--- src/rtl/frame_pkg.sv ---
// Shared constants for the UDP frame header inserter (TX) and the RX header detector.
// Holds header geometry, default parameter values and the framer state encoding.
package frame_pkg;

  // Number of header bytes preceding every frame.
  localparam int unsigned HDR_LEN = 2;

  // Number of sequence-number bytes inserted after the header when sequencing is enabled.
  localparam int unsigned SEQ_LEN = 1;

  // Default value of each header byte; the RX detector keys on this pattern.
  localparam logic [7:0] HDR_BYTE_DEFAULT = 8'h00;

  // Default upper bound on accepted payload length.
  localparam logic [15:0] MAX_PAYLOAD_DEFAULT = 16'd1470;

  // Framer state encoding.
  typedef enum logic [2:0] {
    ST_IDLE = 3'd0,
    ST_REQ  = 3'd1,
    ST_HDR0 = 3'd2,
    ST_HDR1 = 3'd3,
    ST_SEQ  = 3'd4,
    ST_PAY  = 3'd5,
    ST_DONE = 3'd6
  } state_e;

endpackage

--- src/rtl/frame_header_insert.sv ---
// UDP TX-side framer on udp_clk. Emits HDR_LEN header bytes, optionally a sequence byte,
// then streams payload_len bytes from a payload FIFO with one cycle of read latency.
// Handshakes with the UDP stack app TX port: request held until ack, data starts the
// cycle after ack and runs back-to-back without backpressure.
// Optional feature: define FRAME_SEQ_EN to insert an 8-bit wrapping frame sequence
// number after the header (frame length then grows by one byte).
module frame_header_insert
  import frame_pkg::*;
#(
  parameter logic [7:0]  HDR_BYTE    = HDR_BYTE_DEFAULT,
  parameter logic [15:0] MAX_PAYLOAD = MAX_PAYLOAD_DEFAULT
) (
  input  logic        udp_clk,
  input  logic        rst,
  input  logic        start,
  input  logic [15:0] payload_len,
  output logic        pay_rd_en,
  input  logic [7:0]  pay_data,
  input  logic        udp_tx_ready,
  output logic        app_tx_data_request,
  input  logic        app_tx_ack,
  output logic [7:0]  app_tx_data,
  output logic        app_tx_data_valid,
  output logic [15:0] app_tx_data_length,
  output logic        busy,
  output logic        done,
  output logic        err
);

`ifdef FRAME_SEQ_EN
  localparam logic [15:0] OVERHEAD    = 16'(HDR_LEN + SEQ_LEN);
  // The sequence byte is the last byte before payload, so it issues the first FIFO read.
  localparam state_e      LAST_PRE_ST = ST_SEQ;
`else
  localparam logic [15:0] OVERHEAD    = 16'(HDR_LEN);
  localparam state_e      LAST_PRE_ST = ST_HDR1;
`endif

  state_e      state_q;
  logic [15:0] len_q;       // latched payload length for the current frame
  logic [15:0] rem_q;       // payload bytes remaining, including the one on the bus
  logic [15:0] rem_d;       // rem_q after the current payload byte
  logic [15:0] length_q;    // total frame length presented to the stack
  logic        req_q;
  logic        valid_q;
  logic [7:0]  data_q;      // header / sequence byte driven outside PAY
  logic        pay_sel_q;   // steer FIFO data onto the bus during PAY
  logic        rd_en_q;
  logic        busy_q;
  logic        done_q;
  logic        err_q;
`ifdef FRAME_SEQ_EN
  logic [7:0]  seq_q;       // sequence number of the next frame to be sent
`endif

  assign rem_d = rem_q - 16'd1;

  // Frame sequencer: state, counters and all registered outputs advance together.
  // NOTE: sequential state uses non-blocking assignments so every register in this block
  // sees the pre-edge values of the others, independent of statement order.
  always_ff @(posedge udp_clk or posedge rst) begin
    if (rst) begin
      state_q   <= ST_IDLE;
      len_q     <= '0;
      rem_q     <= '0;
      length_q  <= '0;
      req_q     <= 1'b0;
      valid_q   <= 1'b0;
      data_q    <= '0;
      pay_sel_q <= 1'b0;
      rd_en_q   <= 1'b0;
      busy_q    <= 1'b0;
      done_q    <= 1'b0;
      err_q     <= 1'b0;
`ifdef FRAME_SEQ_EN
      seq_q     <= '0;
`endif
    end else begin
      // done and err are single-cycle pulses unless re-armed below.
      done_q <= 1'b0;
      err_q  <= 1'b0;

      case (state_q)
        ST_IDLE: begin
          if (start) begin
            if (payload_len > MAX_PAYLOAD) begin
              err_q <= 1'b1;
            end else if (udp_tx_ready) begin
              state_q  <= ST_REQ;
              len_q    <= payload_len;
              length_q <= payload_len + OVERHEAD;
              req_q    <= 1'b1;
              busy_q   <= 1'b1;
            end
          end
        end

        ST_REQ: begin
          if (app_tx_ack) begin
            state_q <= ST_HDR0;
            req_q   <= 1'b0;
            valid_q <= 1'b1;
            data_q  <= HDR_BYTE;
          end
        end

        ST_HDR0: begin
          state_q <= ST_HDR1;
`ifndef FRAME_SEQ_EN
          rd_en_q <= (len_q != 16'd0);
`endif
        end

`ifdef FRAME_SEQ_EN
        ST_HDR1: begin
          state_q <= ST_SEQ;
          data_q  <= seq_q;
          rd_en_q <= (len_q != 16'd0);
        end
`endif

        LAST_PRE_ST: begin
          if (len_q == 16'd0) begin
            state_q <= ST_DONE;
            valid_q <= 1'b0;
            data_q  <= '0;
            done_q  <= 1'b1;
            rd_en_q <= 1'b0;
          end else begin
            state_q   <= ST_PAY;
            pay_sel_q <= 1'b1;
            rem_q     <= len_q;
            rd_en_q   <= (len_q > 16'd1);
          end
        end

        ST_PAY: begin
          if (rem_q == 16'd1) begin
            state_q   <= ST_DONE;
            valid_q   <= 1'b0;
            data_q    <= '0;
            pay_sel_q <= 1'b0;
            done_q    <= 1'b1;
            rd_en_q   <= 1'b0;
          end else begin
            rem_q   <= rem_d;
            // Keep reading while more than one byte remains after this one is issued.
            rd_en_q <= (rem_q > 16'd2);
          end
        end

        ST_DONE: begin
          state_q <= ST_IDLE;
          busy_q  <= 1'b0;
`ifdef FRAME_SEQ_EN
          seq_q   <= seq_q + 8'd1;
`endif
        end

        default: begin
          state_q <= ST_IDLE;
        end
      endcase
    end
  end

  // NOTE: payload bytes bypass the output register; the FIFO already presents them
  // registered one cycle after the read strobe, so another stage would break alignment.
  assign app_tx_data         = pay_sel_q ? pay_data : data_q;
  assign app_tx_data_valid   = valid_q;
  assign app_tx_data_request = req_q;
  assign app_tx_data_length  = length_q;
  assign pay_rd_en           = rd_en_q;
  assign busy                = busy_q;
  assign done                = done_q;
  assign err                 = err_q;

endmodule

--- config.mk ---
export PLATFORM = asap7
export DESIGN_NAME = frame_header_insert
export DESIGN_NICKNAME = d
export VERILOG_FILES = /design/src/rtl/frame_pkg.sv /design/src/rtl/frame_header_insert.sv
export SDC_FILE = /design/constraint.sdc
export NUM_CORES = 1
export LEC_CHECK = 0
export ABC_AREA = 1
export BUFFER_PORTS_ARGS = -buffer_cell BUFx2_ASAP7_75t_R
export CAP_MARGIN = 20
export CORE_ASPECT_RATIO = 0.8
export CORE_MARGIN = 1.2
export CORE_UTILIZATION = 58
export CORNER = WC
export CTS_CLUSTER_SIZE = 40
export DETAILED_ROUTE_END_ITERATION = 16
export PLACE_DENSITY = 0.94
export SLEW_MARGIN = 20
export SYNTH_ARGS = -nofsm -noshare
export SYNTH_HDL_FRONTEND = slang
export SYNTH_SLANG_ARGS = --single-unit
--- constraint.sdc ---
# times in ps, capacitances in fF
create_clock -name udp_clk -period 590 [get_ports udp_clk]
set_input_delay 59 -clock udp_clk [delete_from_list [all_inputs] [get_ports udp_clk]]
set_output_delay 59 -clock udp_clk [all_outputs]
set_load 0.5 [all_outputs]
# Word-level counts from Yosys, hierarchy flattened
# Cells that the tools add are included.
totals:
  regBits: 66
  word_cells: 83
  out_inout_bits: 30
op_classes:
  n_lt_le_gt_ge: 3
  n_bitwise: 1
  n_reduce_logical: 15
  mux: 36
  n_eq_ne: 14
  add_sub_neg: 2
ops:
  columns: ["cell", "count"]
  rows:
  - ["two-way mux 16 bit", 2]
  - ["two-way mux 8 bit", 4]
  - ["one-hot mux 16 bit (2 select lines)", 1]
  - ["one-hot mux 8 bit (3 select lines)", 1]
  - ["adder 16 x 2 -> 16 bit, second input constant", 1]
  - ["equality test 16 x 1 -> 1 bit, second input constant", 1]
  - ["> comparator 16 x 1 -> 1 bit, second input constant", 1]
  - ["> comparator 16 x 11 -> 1 bit, second input constant", 1]
  - ["> comparator 16 x 2 -> 1 bit, second input constant", 1]
  - ["logical NOT 16 bit", 1]
  - ["!= test 2 bit, second input constant", 8]
  - ["nonzero test 16 bit", 1]
  - ["subtractor 16 x 1 -> 16 bit, second input constant", 1]
  - ["two-way mux 1 bit", 15]
  - ["two-way mux 3 bit", 5]
  - ["one-hot mux 3 bit (5 select lines)", 1]
  - ["AND reduction 4 bit", 3]
  - ["AND reduction 5 bit", 2]
  - ["one-hot mux 1 bit (2 select lines)", 4]
  - ["equality test 3 x 2 -> 1 bit, second input constant", 2]
  - ["equality test 3 bit, second input constant", 2]
  - ["one-hot mux 1 bit (3 select lines)", 2]
  - ["AND reduction 3 bit", 2]
  - ["nonzero test 2 bit", 3]
  - ["5 further kinds", 6]

# Longest topological paths before layout
# Gate-level depths: netlist of run 1.
logic_depth:
  depth_word: 4
  ltp_mapped: 10
  ltp_nobuf: 10

# Worst setup path after synthesis of run 1
# No wires, ideal clock.
synth_timing:
  path_type: "flip-flop to flip-flop"
  start: "reg state_q[0]"
  end: "reg rem_q[6]"
  setup_slack_ps: 150.2
  t_arrival_ps: 405.8
  setup_time_ps: 34.0
  path_stages_with_launch: 8
  n_path_buf: 1
  t_required_ps: 556.0
  period_less_slack_ps: 439.8
  cell_sequence: "DFFASRHQNx1 -> INVx3 -> AND3x2 -> OAI21x1 -> AND2x2 -> BUFx6f -> OAI21x1 -> OA21x2"
synth_via:
  elab_chain_len: 3
  word_cells_on_any_way: 7
synth_rtl:
  columns: ["item", "line", "text"]
  rows:
  - ["start, declared", "frame_header_insert.sv:39", "state_e state_q;"]
  - ["start signal, assigned", "frame_header_insert.sv:63", "state_q <= ST_IDLE;"]
  - ["start signal, assigned", "frame_header_insert.sv:89", "state_q <= ST_REQ;"]
  - ["start signal, assigned", "frame_header_insert.sv:100", "state_q <= ST_HDR0;"]
  - ["equality test 3 bit / equality test 3 x 2 -> 1 bit (equally long branches)", "frame_header_insert.sv:83", "case (state_q)"]
  - ["!= test 2 bit (no source line) / nonzero test 2 bit (equally long branches)", null, null]
  - ["AND reduction 3 bit (no source line)", null, null]
  - ["end signal, assigned", "frame_header_insert.sv:132", "rem_q <= len_q;"]
  - ["end signal, assigned", "frame_header_insert.sv:146", "rem_q <= rem_d;"]
  - ["end, declared", "frame_header_insert.sv:41", "logic [15:0] rem_q;"]
# Several ways; a longest one is shown, not always the timed one.
# A chain may end at the register's enable or synchronous reset.

# Worst setup path after layout of run 1
layout_timing:
  start: "reg state_q[0]"
  end: "reg len_q[3]"
layout_via:
  elab_chain_len: 2
layout_rtl:
  columns: ["item", "line", "text"]
  rows:
  - ["logical NOT 3 bit", "frame_header_insert.sv:83", null]
  - ["AND reduction 4 bit (no source line)", null, null]
  - ["end signal, assigned", "frame_header_insert.sv:90", "len_q <= payload_len;"]
  - ["end, declared", "frame_header_insert.sv:40", "logic [15:0] len_q;"]
# Every way passes these cells.

==> impl_metrics.ini, run 1 <==
[outcome]
status = completed

[cells_and_area]
drive_above_1_share_pct = 27.7
antenna_cells = 0
instances_no_fill = 584
final_cell_mix = BUFx2 (79), INVx1 (60), DFFASRHQNx1 (57), TIEHIx1 (57), NOR2x1 (56)
utilization_pct = 72.5
layout_commonest_cell = BUFx2
area_growth_pct = 19.0
fin_nets = 548

[timing]
rsz0062_at_grt = false
period_minus_slack_ps = 513
slew_violations = 0
finalClockSkew_ps = 9.70
setup_viol = 0
slew_headroom_pct = 25.2
hold_viol_final = 0
fmax_ghz = 1.95
worst_slew_pin_slew_ps = 239
min_period_over_period_pct = 87.0
tns_ps = 0

[synth]
ys_seq_area_share_pct = 41.8
synthCells = 391
synth_top_area_share_pct = 41.8
synth_seq_cells = 57
avgSynthCellArea_um2 = 0.132
syn_area_um2 = 51.7
synth_warnings = 1
yosysUniqueCellTypes = 32
synth_area_leader_cell = DFFASRHQNx1
synth_area_leaders = DFFASRHQNx1 (42%), NOR2x1 (9.5%), AO21x1 (7.8%), OAI21x1 (6.1%), INVx1 (5.2%)

[floorplan]
coreArea_um2 = 84.9
initial_core_util_pct = 60.9
die_h_um = 10.8
ioPinCount = 59
rows = 30
die_w_um = 13.0
dieArea_um2 = 140

[clock_tree]
h-tree-depth = 3
clockBufferDepth = 2
clockRootBuffer = BUFx2
insertion_delay_ps = 96
cts_tree = built
cts_setup_buffers = 0
clk_pin_slew_ps = 46
cts_sinks = 57
cts_buffers = 9
postCtsResizedCells = 0

[detailed_routing]
via_per_inst = 6.55
vias = 3827
drt_drc_violations_left = 0
routedWlPerCell_um = 1.68
drtIter0Drc = 84
ant_nets = 0
first_pass_iters = 4
wirelength_um = 979

[grt]
grt_overflow = 0
grt_max_degree = 36
grt_pass1_vias = 3540
grt_first_pass_wirelength_mm = 1.65
grt_usage_pct = 8.86

[hold_path]
hold_class = input port to asynchronous set/reset pin

[worst_setup_path]
worstPathArrival_ps = 603
worst-path-buf-inv = 3
path_cells = INVx3 > NOR2x2 > INVx1 > OR3x1 > AOI21x1 > BUFx3 > NOR2x1 > AO21x1
cpLargestDelayFamily = buffers and inverters
path_class = flip-flop to flip-flop
max_stage_delay_ps = 140
crit_cells = 8
crit_slowest_cell = DFFASRHQNx1
required_ps = 679
start_kind = flip-flop
cp_max_fo = 19
worstSetupEndpointType = flip-flop
reg2reg_depth = 8

[power]
power_density_nw_per_um2 = 6890
p_leak_nw = 572
ir_worst_vdd_mv = 3.16

[placement]
gp_congestion = 0.583
dpl.hpwl_um = 760
portBuffers = 58
place_inst = 557

[job]
maxCapViolations = 0
stage by stage:
stage               instance area (um2)  hold slack, ps  setup slack, ps  total power, mW
floorplan                          54.1            69.6              150            0.328
global placement                   59.2            80.3             98.2            0.357
detailed placement                 59.2            82.4             88.3            0.362
CTS                                61.3           0.949             81.4            0.423
global route                       61.5            6.24             57.1            0.441
finish                             61.5            11.7             76.9            0.424
cell families (layout without fill, tap and decap cells):
logic type	Yosys count	after routing	share of synthesized area, %
AND/OR/NAND/NOR	154	154	28.8
AO/OA/AOI/OAI	93	93	18.3
buffers and inverters	77	154	8.24
flip-flops	57	57	41.8
XOR/XNOR	9	9	2.79
other	1	57	0.0846
cells in the mapped netlist (all sizes together):
cell,number
AND4,12
NAND3,8
OA22,1
AO22,1
NAND2,33
AOI22,1
OAI21,27
AOI21,8
AND2,24
AND3,6
OR2,1
TIEHI,1
XOR2,8
BUF,12
DFFASRHQN,57
OR3,8
AO21,47
NOR2,58
NOR3,4
XNOR2,1
INV,65
OA21,8
worst register-to-register path, stage by stage, from the launching register on:
cell	delay (ps)
DFFASRHQNx1	140
INVx3	42
NOR2x2	28
INVx1	17
OR3x1	45
AOI21x1	75
BUFx3	90
NOR2x1	34
AO21x1	38
area by class of cell:
type                    count  area, um2
clock buffers              12       1.18
clock inverters             4      0.306
fillers                   402       23.4
inverters                  65       2.96
multi-input cells         256       25.8
flip-flops and latches     57       21.6
well taps                  60       1.75
tie cells                  57       2.49
repair buffers             73       5.42
where the power goes:
group          internal, mW  total (mW)  switching [mW]  leakage [nW]
Combinational        0.0911       0.193           0.102           398
Sequential            0.135       0.169          0.0337           151
Clock                0.0276      0.0614          0.0338          23.0
metal layers:
layer  wire length, um  global-route usage [%]  up-vias  part of all wire, %
M3                 489                    17.6      275                   50
M6                   0                       0        0                    0
M1                   -                       -     1443                    -
M5                  21                    1.97        0                  2.1
M7                   0                       0        -                    0
M2                 352                    19.9     2081                   36
M4                 117                    3.84       28                   12
worst paths after layout:
| path | startpoint | endpoint | slack (ps) |
|---|---|---|---|
| max in group asynchronous | rst | rem_q[7] | 412 |
| max | state_q[0] | len_q[3] | 77 |
| min in group udp_clk | payload_len[0] | len_q[0] | 16 |
| min reg2reg | rem_q[10] | rem_q[10] | 82 |
| max reg2reg | state_q[0] | len_q[3] | 77 |
| min | rst | app_tx_data_length[2] | 12 |
state kept, by name (all words and copies together) (netlist names):
signal and count:
app_tx_data_request 1, rem_q 16, app_tx_data_length 15, app_tx_data_valid 1
state_q 3, busy 1, pay_sel_q 1, done 1
pay_rd_en 1, err 1, len_q 16
repair_timing:
action	4_1_cts	5_1_grt
setup endpoints to repair	0	0
hold buffers	8	3
hold endpoints to repair	8	3
Note: power is estimated with default switching activity, not from simulation.
==> run 2, diff against run 1 <==
Settings changed: CORE_UTILIZATION 58 to 45, PLACE_DENSITY 0.94 to 0.79.
==> run 2 against run 1 <==
Utilization shrank 16 points. Cell area rose by 0.90%. Via count is 4.3% lower. Clock-buffer cell count is 4 higher. Global-route usage shrank 1.9 points. Setup slack better by 6.5 ps. Combinational power barely moved. Fmax increased by 1.3%.
==> impl_metrics.ini, run 2 (same netlist as run 1, synthesis figures left out) <==
[outcome]
status = completed

[grt]
grt_usage_pct = 6.99
grt_overflow = 0
grt_max_degree = 53
grt_first_pass_wirelength_mm = 1.60
grt_pass1_vias = 3446

[clock_tree]
cts_buffers = 9
h-tree-depth = 3
clk_pin_slew_ps = 29
clockBufferDepth = 2
clockRootBuffer = BUFx4
cts_tree = built
insertion_delay_ps = 90
cts_sinks = 57

[timing]
hold_viol_final = 0
min_period_over_period_pct = 85.9
slew_headroom_pct = 51.3
setup_ws_ps = 83.4
period_minus_slack_ps = 507
worst_slew_pin_slew_ps = 156
setup_viol = 0
slew_violations = 0
tns_ps = 0
finalClockSkew_ps = 5.69
fmax_ghz = 1.97
rsz0062_at_grt = false

[placement]
gp_congestion = 0.567
post-place-ws_ps = 90.0
dpl.hpwl_um = 747
dpl_cell_area_um2 = 59.7
portBuffers = 58

[power]
finalPower_mw = 0.441
power_density_nw_per_um2 = 7100
ir_worst_vdd_mv = 1.63
p_leak_nw = 583

[hold_path]
hold_class = input port to flip-flop
hold_path_startpoint = start

[floorplan]
rows = 34
die_h_um = 12.0
ioPinCount = 59
die_w_um = 14.4
initial_core_util_pct = 47.2
dieArea_um2 = 172
coreArea_um2 = 110

[worst_setup_path]
startpoint = state_q[0]
path_cells = NOR2x2 > NAND2x2 > BUFx2 > NOR2x1 > AOI21x1 > AO21x1 > OA21x2
worstPathArrival_ps = 567
required_ps = 650
worstSetupEndpointType = flip-flop
r2r_start = state_q[0]
cpLargestDelayFamily = simple AND/OR/NAND/NOR gates
cp_max_fo = 23
worst-path-buf-inv = 1
path_class = flip-flop to flip-flop
start_kind = flip-flop
crit_slowest_cell = DFFASRHQNx1
max_stage_delay_ps = 135

[detailed_routing]
first_pass_iters = 6
via_per_inst = 6.25
ant_nets = 0
drtIter0Drc = 89
drt_drc_violations_left = 0
m4_length_um = 98
routedWlPerCell_um = 1.63
vias = 3662
wirelength_um = 957
wl_m2_um = 378
wl_m3_um = 451

[cells_and_area]
utilization_pct = 56.6
finalInstanceArea_um2 = 62.1
final_cell_mix = BUFx2 (65), INVx1 (60), DFFASRHQNx1 (57), TIEHIx1 (57), NOR2x1 (56)
num-fill-cells = 568
seq_area_um2 = 21.6
drive_above_1_share_pct = 26.8
antenna_cells = 0
multi_input_area_um2 = 25.8
layout_commonest_cell = BUFx2
fin_nets = 542
area_growth_pct = 20.1

[job]
maxCapViolations = 0
==> run 2: cell types whose count changed in the layout (fill, tap and decap cells not counted) <==
cell | previous run | this run
BUFx4 | 0 | 9
BUFx8 | 3 | 2
BUFx5 | 0 | 1
BUFx10 | 0 | 4
BUFx6f | 1 | 2
INVx3 | 4 | 1
INVx4 | 2 | 1
BUFx3 | 2 | 0
BUFx2 | 79 | 65
==> run 2: metrics by stage <==
step,std cells,hold slack [ps]
4_1_cts,585,1.95
6_report,586,5.46
5_1_grt,586,1.32
2_1_floorplan,447,69.6
3_3_place_gp,564,80.7
3_5_place_dp,566,83.5
==> run 2: final timing paths <==
| check | endpoint | slack, ps | cells past startpoint |
|---|---|---|---|
| setup / recovery | rem_q[6] | 83 | 7 |
| hold / removal | err | 5 | 3 |
| setup reg to reg | rem_q[6] | 83 | 7 |
| hold reg to reg | app_tx_data_length[1] | 83 | 1 |
| max in group asynchronous | len_q[8] | 447 | 5 |
| min in group asynchronous | app_tx_data_length[13] | 8 | 3 |
==> run 2: metal layers <==
layer,up-vias,track usage (%),share of wire (%)
M3,192,13.1,47
M2,2010,16.1,39
M1,1431,-,-
M4,29,3.16,10
M6,0,0,0
M5,0,2.02,2.9
M7,-,0,0
==> run 2: final cells by class <==
class,count,share of cell area (%)
repair buffers,67,8.39
flip-flops and latches,57,34.8
well taps,68,3.20
inverters,65,4.77
clock buffers,16,3.27
tie cells,57,4.02
multi-input cells,256,41.5
==> run 2: worst min-delay path, cell delays in order <==
cell and delay [ps]:
BUFx2 23, INVx1 18, NOR2x1 19
==> run 2: timing repair <==
| item | in CTS | in global routing |
|---|---|---|
| setup endpoints to repair | 0 | 0 |
| hold buffers | 3 | 1 |
| resized for setup | 0 | 0 |
| setup buffers | 0 | 0 |
| endpoints found under the hold margin | 11 | 1 |
==> run 2: report_power, final <==
part           switching [mW]  internal [mW]  leakage [nW]  total, mW
sequential             0.0325          0.136           151      0.168
clock                  0.0310         0.0493          36.1     0.0803
combinational           0.100         0.0911           396      0.192
==> run 3, diff against run 2 <==
Settings changed: CORE_MARGIN 1.2 to 1.
==> run 3 against run 2 <==
Register-to-register slack better by 2 ps. Global-route usage up 0.62 points. Largest power group unchanged. Critical endpoint is now app_tx_data_length[1]. Die area down 6.0%.
==> impl_metrics.ini, run 3 (same netlist as run 1, synthesis figures left out) <==
[detailed_routing]
first_pass_iters = 4
ant_nets = 0
vias = 3694
drtIter0Drc = 115
wirelength_um = 973
drt_drc_violations_left = 0
via_per_inst = 6.26
routedWlPerCell_um = 1.65

[power]
seqPwrFrac_pct = 39.0
ir_worst_vdd_mv = 1.41
swShare_pct = 39.5
p_leak_nw = 574
power_switching_mw = 0.170
power_frac_comb_pct = 44.4
power_density_nw_per_um2 = 6990
finalPower_mw = 0.432
power_frac_clock_pct = 16.5
p_int_mw = 0.260

[worst_setup_path]
worstSetupEndpointType = flip-flop
worstPathArrival_ps = 562
start_kind = flip-flop
path_class = flip-flop to flip-flop
cp_max_fo = 47
required_ps = 648

[timing]
fmax_ghz = 1.98
period_minus_slack_ps = 505
hold_viol_final = 0
slew_headroom_pct = 27.6
rsz0062_at_grt = false
finalClockSkew_ps = 6.01
setup_viol = 0
min_period_over_period_pct = 85.5
worst_slew_pin_slew_ps = 232
slew_violations = 0
tns_ps = 0

[clock_tree]
cts_sinks = 57
cts_buffers = 9
clockBufferDepth = 2
insertion_delay_ps = 91
cts_tree = built
h-tree-depth = 3
clk_pin_slew_ps = 34
clockRootBuffer = BUFx4

[hold_path]
hold_class = input port to flip-flop

[floorplan]
dieArea_um2 = 162
coreArea_um2 = 113
rows = 35
die_w_um = 14.0
initial_core_util_pct = 45.8
ioPinCount = 59
die_h_um = 11.6

[cells_and_area]
antenna_cells = 0
utilization_pct = 54.7
layout_commonest_cell = BUFx2
drive_above_1_share_pct = 27.1
fin_nets = 544
final_cell_mix = BUFx2 (67), INVx1 (60), DFFASRHQNx1 (57), TIEHIx1 (57), NOR2x1 (56)
area_growth_pct = 19.4

[job]
maxCapViolations = 0

[grt]
grt_usage_pct = 7.62
grt_use_m3_pct = 14.4
grt_overflow = 0
grt_pass1_vias = 3457
top_usage_layer = M2
use_m4_pct = 3.40
grt_max_degree = 48
grt_first_pass_wirelength_mm = 1.60
grt.m2_usage_pct = 17.6

[placement]
gp_congestion = 0.553
dpl.hpwl_um = 748
portBuffers = 58

[outcome]
status = completed
## run 3: per-layer routing
layer	wire length (um)	part of all wire, %
M2	384	39
M3	458	47
M6	0	0
M4	107	11
M5	23	2.4
M7	0	0
## run 3: repair_timing
action,in CTS,in global routing
resized for setup,0,0
hold buffers,3,4
endpoints found under the hold margin,3,4
setup buffers,0,0
## run 3: path summary, 6_finish.rpt
kind | cells after the start | to | from | slack, ps
max | 8 | app_tx_data_length[1] | state_q[0] | 85
min | 2 | len_q[7] | payload_len[7] | 8
max reg2reg | 8 | app_tx_data_length[1] | state_q[0] | 85
min reg2reg | 1 | rem_q[10] | rem_q[10] | 84
max in group asynchronous | 3 | app_tx_data_valid | rst | 408
min in group asynchronous | 2 | app_tx_data_length[13] | rst | 17
## run 3: per-stage QoR
step	setup slack, ps	hold WS (ps)	std cells	area, um2
2_1_floorplan	150	69.6	447	54.1
3_3_place_gp	108	81.5	567	59.5
3_5_place_dp	101	83.8	567	59.5
4_1_cts	96.3	0.735	586	61.4
5_1_grt	76.9	3.18	590	61.7
6_report	85.4	7.68	590	61.7
## run 3: cell type report
| class | count | area [um2] |
|---|---|---|
| Fill cell | 579 | 51.0 |
| Multi-Input combinational cell | 256 | 25.8 |
| Sequential cell | 57 | 21.6 |
| Timing Repair Buffer | 69 | 5.12 |
| Inverter | 65 | 2.96 |
| Tie cell | 57 | 2.49 |
| Tap cell | 70 | 2.04 |
| Clock buffer | 11 | 1.27 |
| Clock inverter | 5 | 0.467 |
## run 3: worst max-delay path, cell delays in order, from the launching register on
cell         delay [ps]
DFFASRHQNx1         135
INVx3                41
NOR2x2               27
INVx1                16
OR3x1                46
AOI21x1              49
BUFx6f               76
NAND2x1              39
OAI21x1              18
## run 3: power groups by stage
stage | clock, mW | sequential [mW] | combinational [mW]
floorplan | 0 | 0.166 | 0.162
global placement | 0 | 0.170 | 0.188
detailed placement | 0 | 0.171 | 0.191
CTS | 0.0721 | 0.168 | 0.192
global route | 0.0754 | 0.171 | 0.203
finish | 0.0713 | 0.168 | 0.192
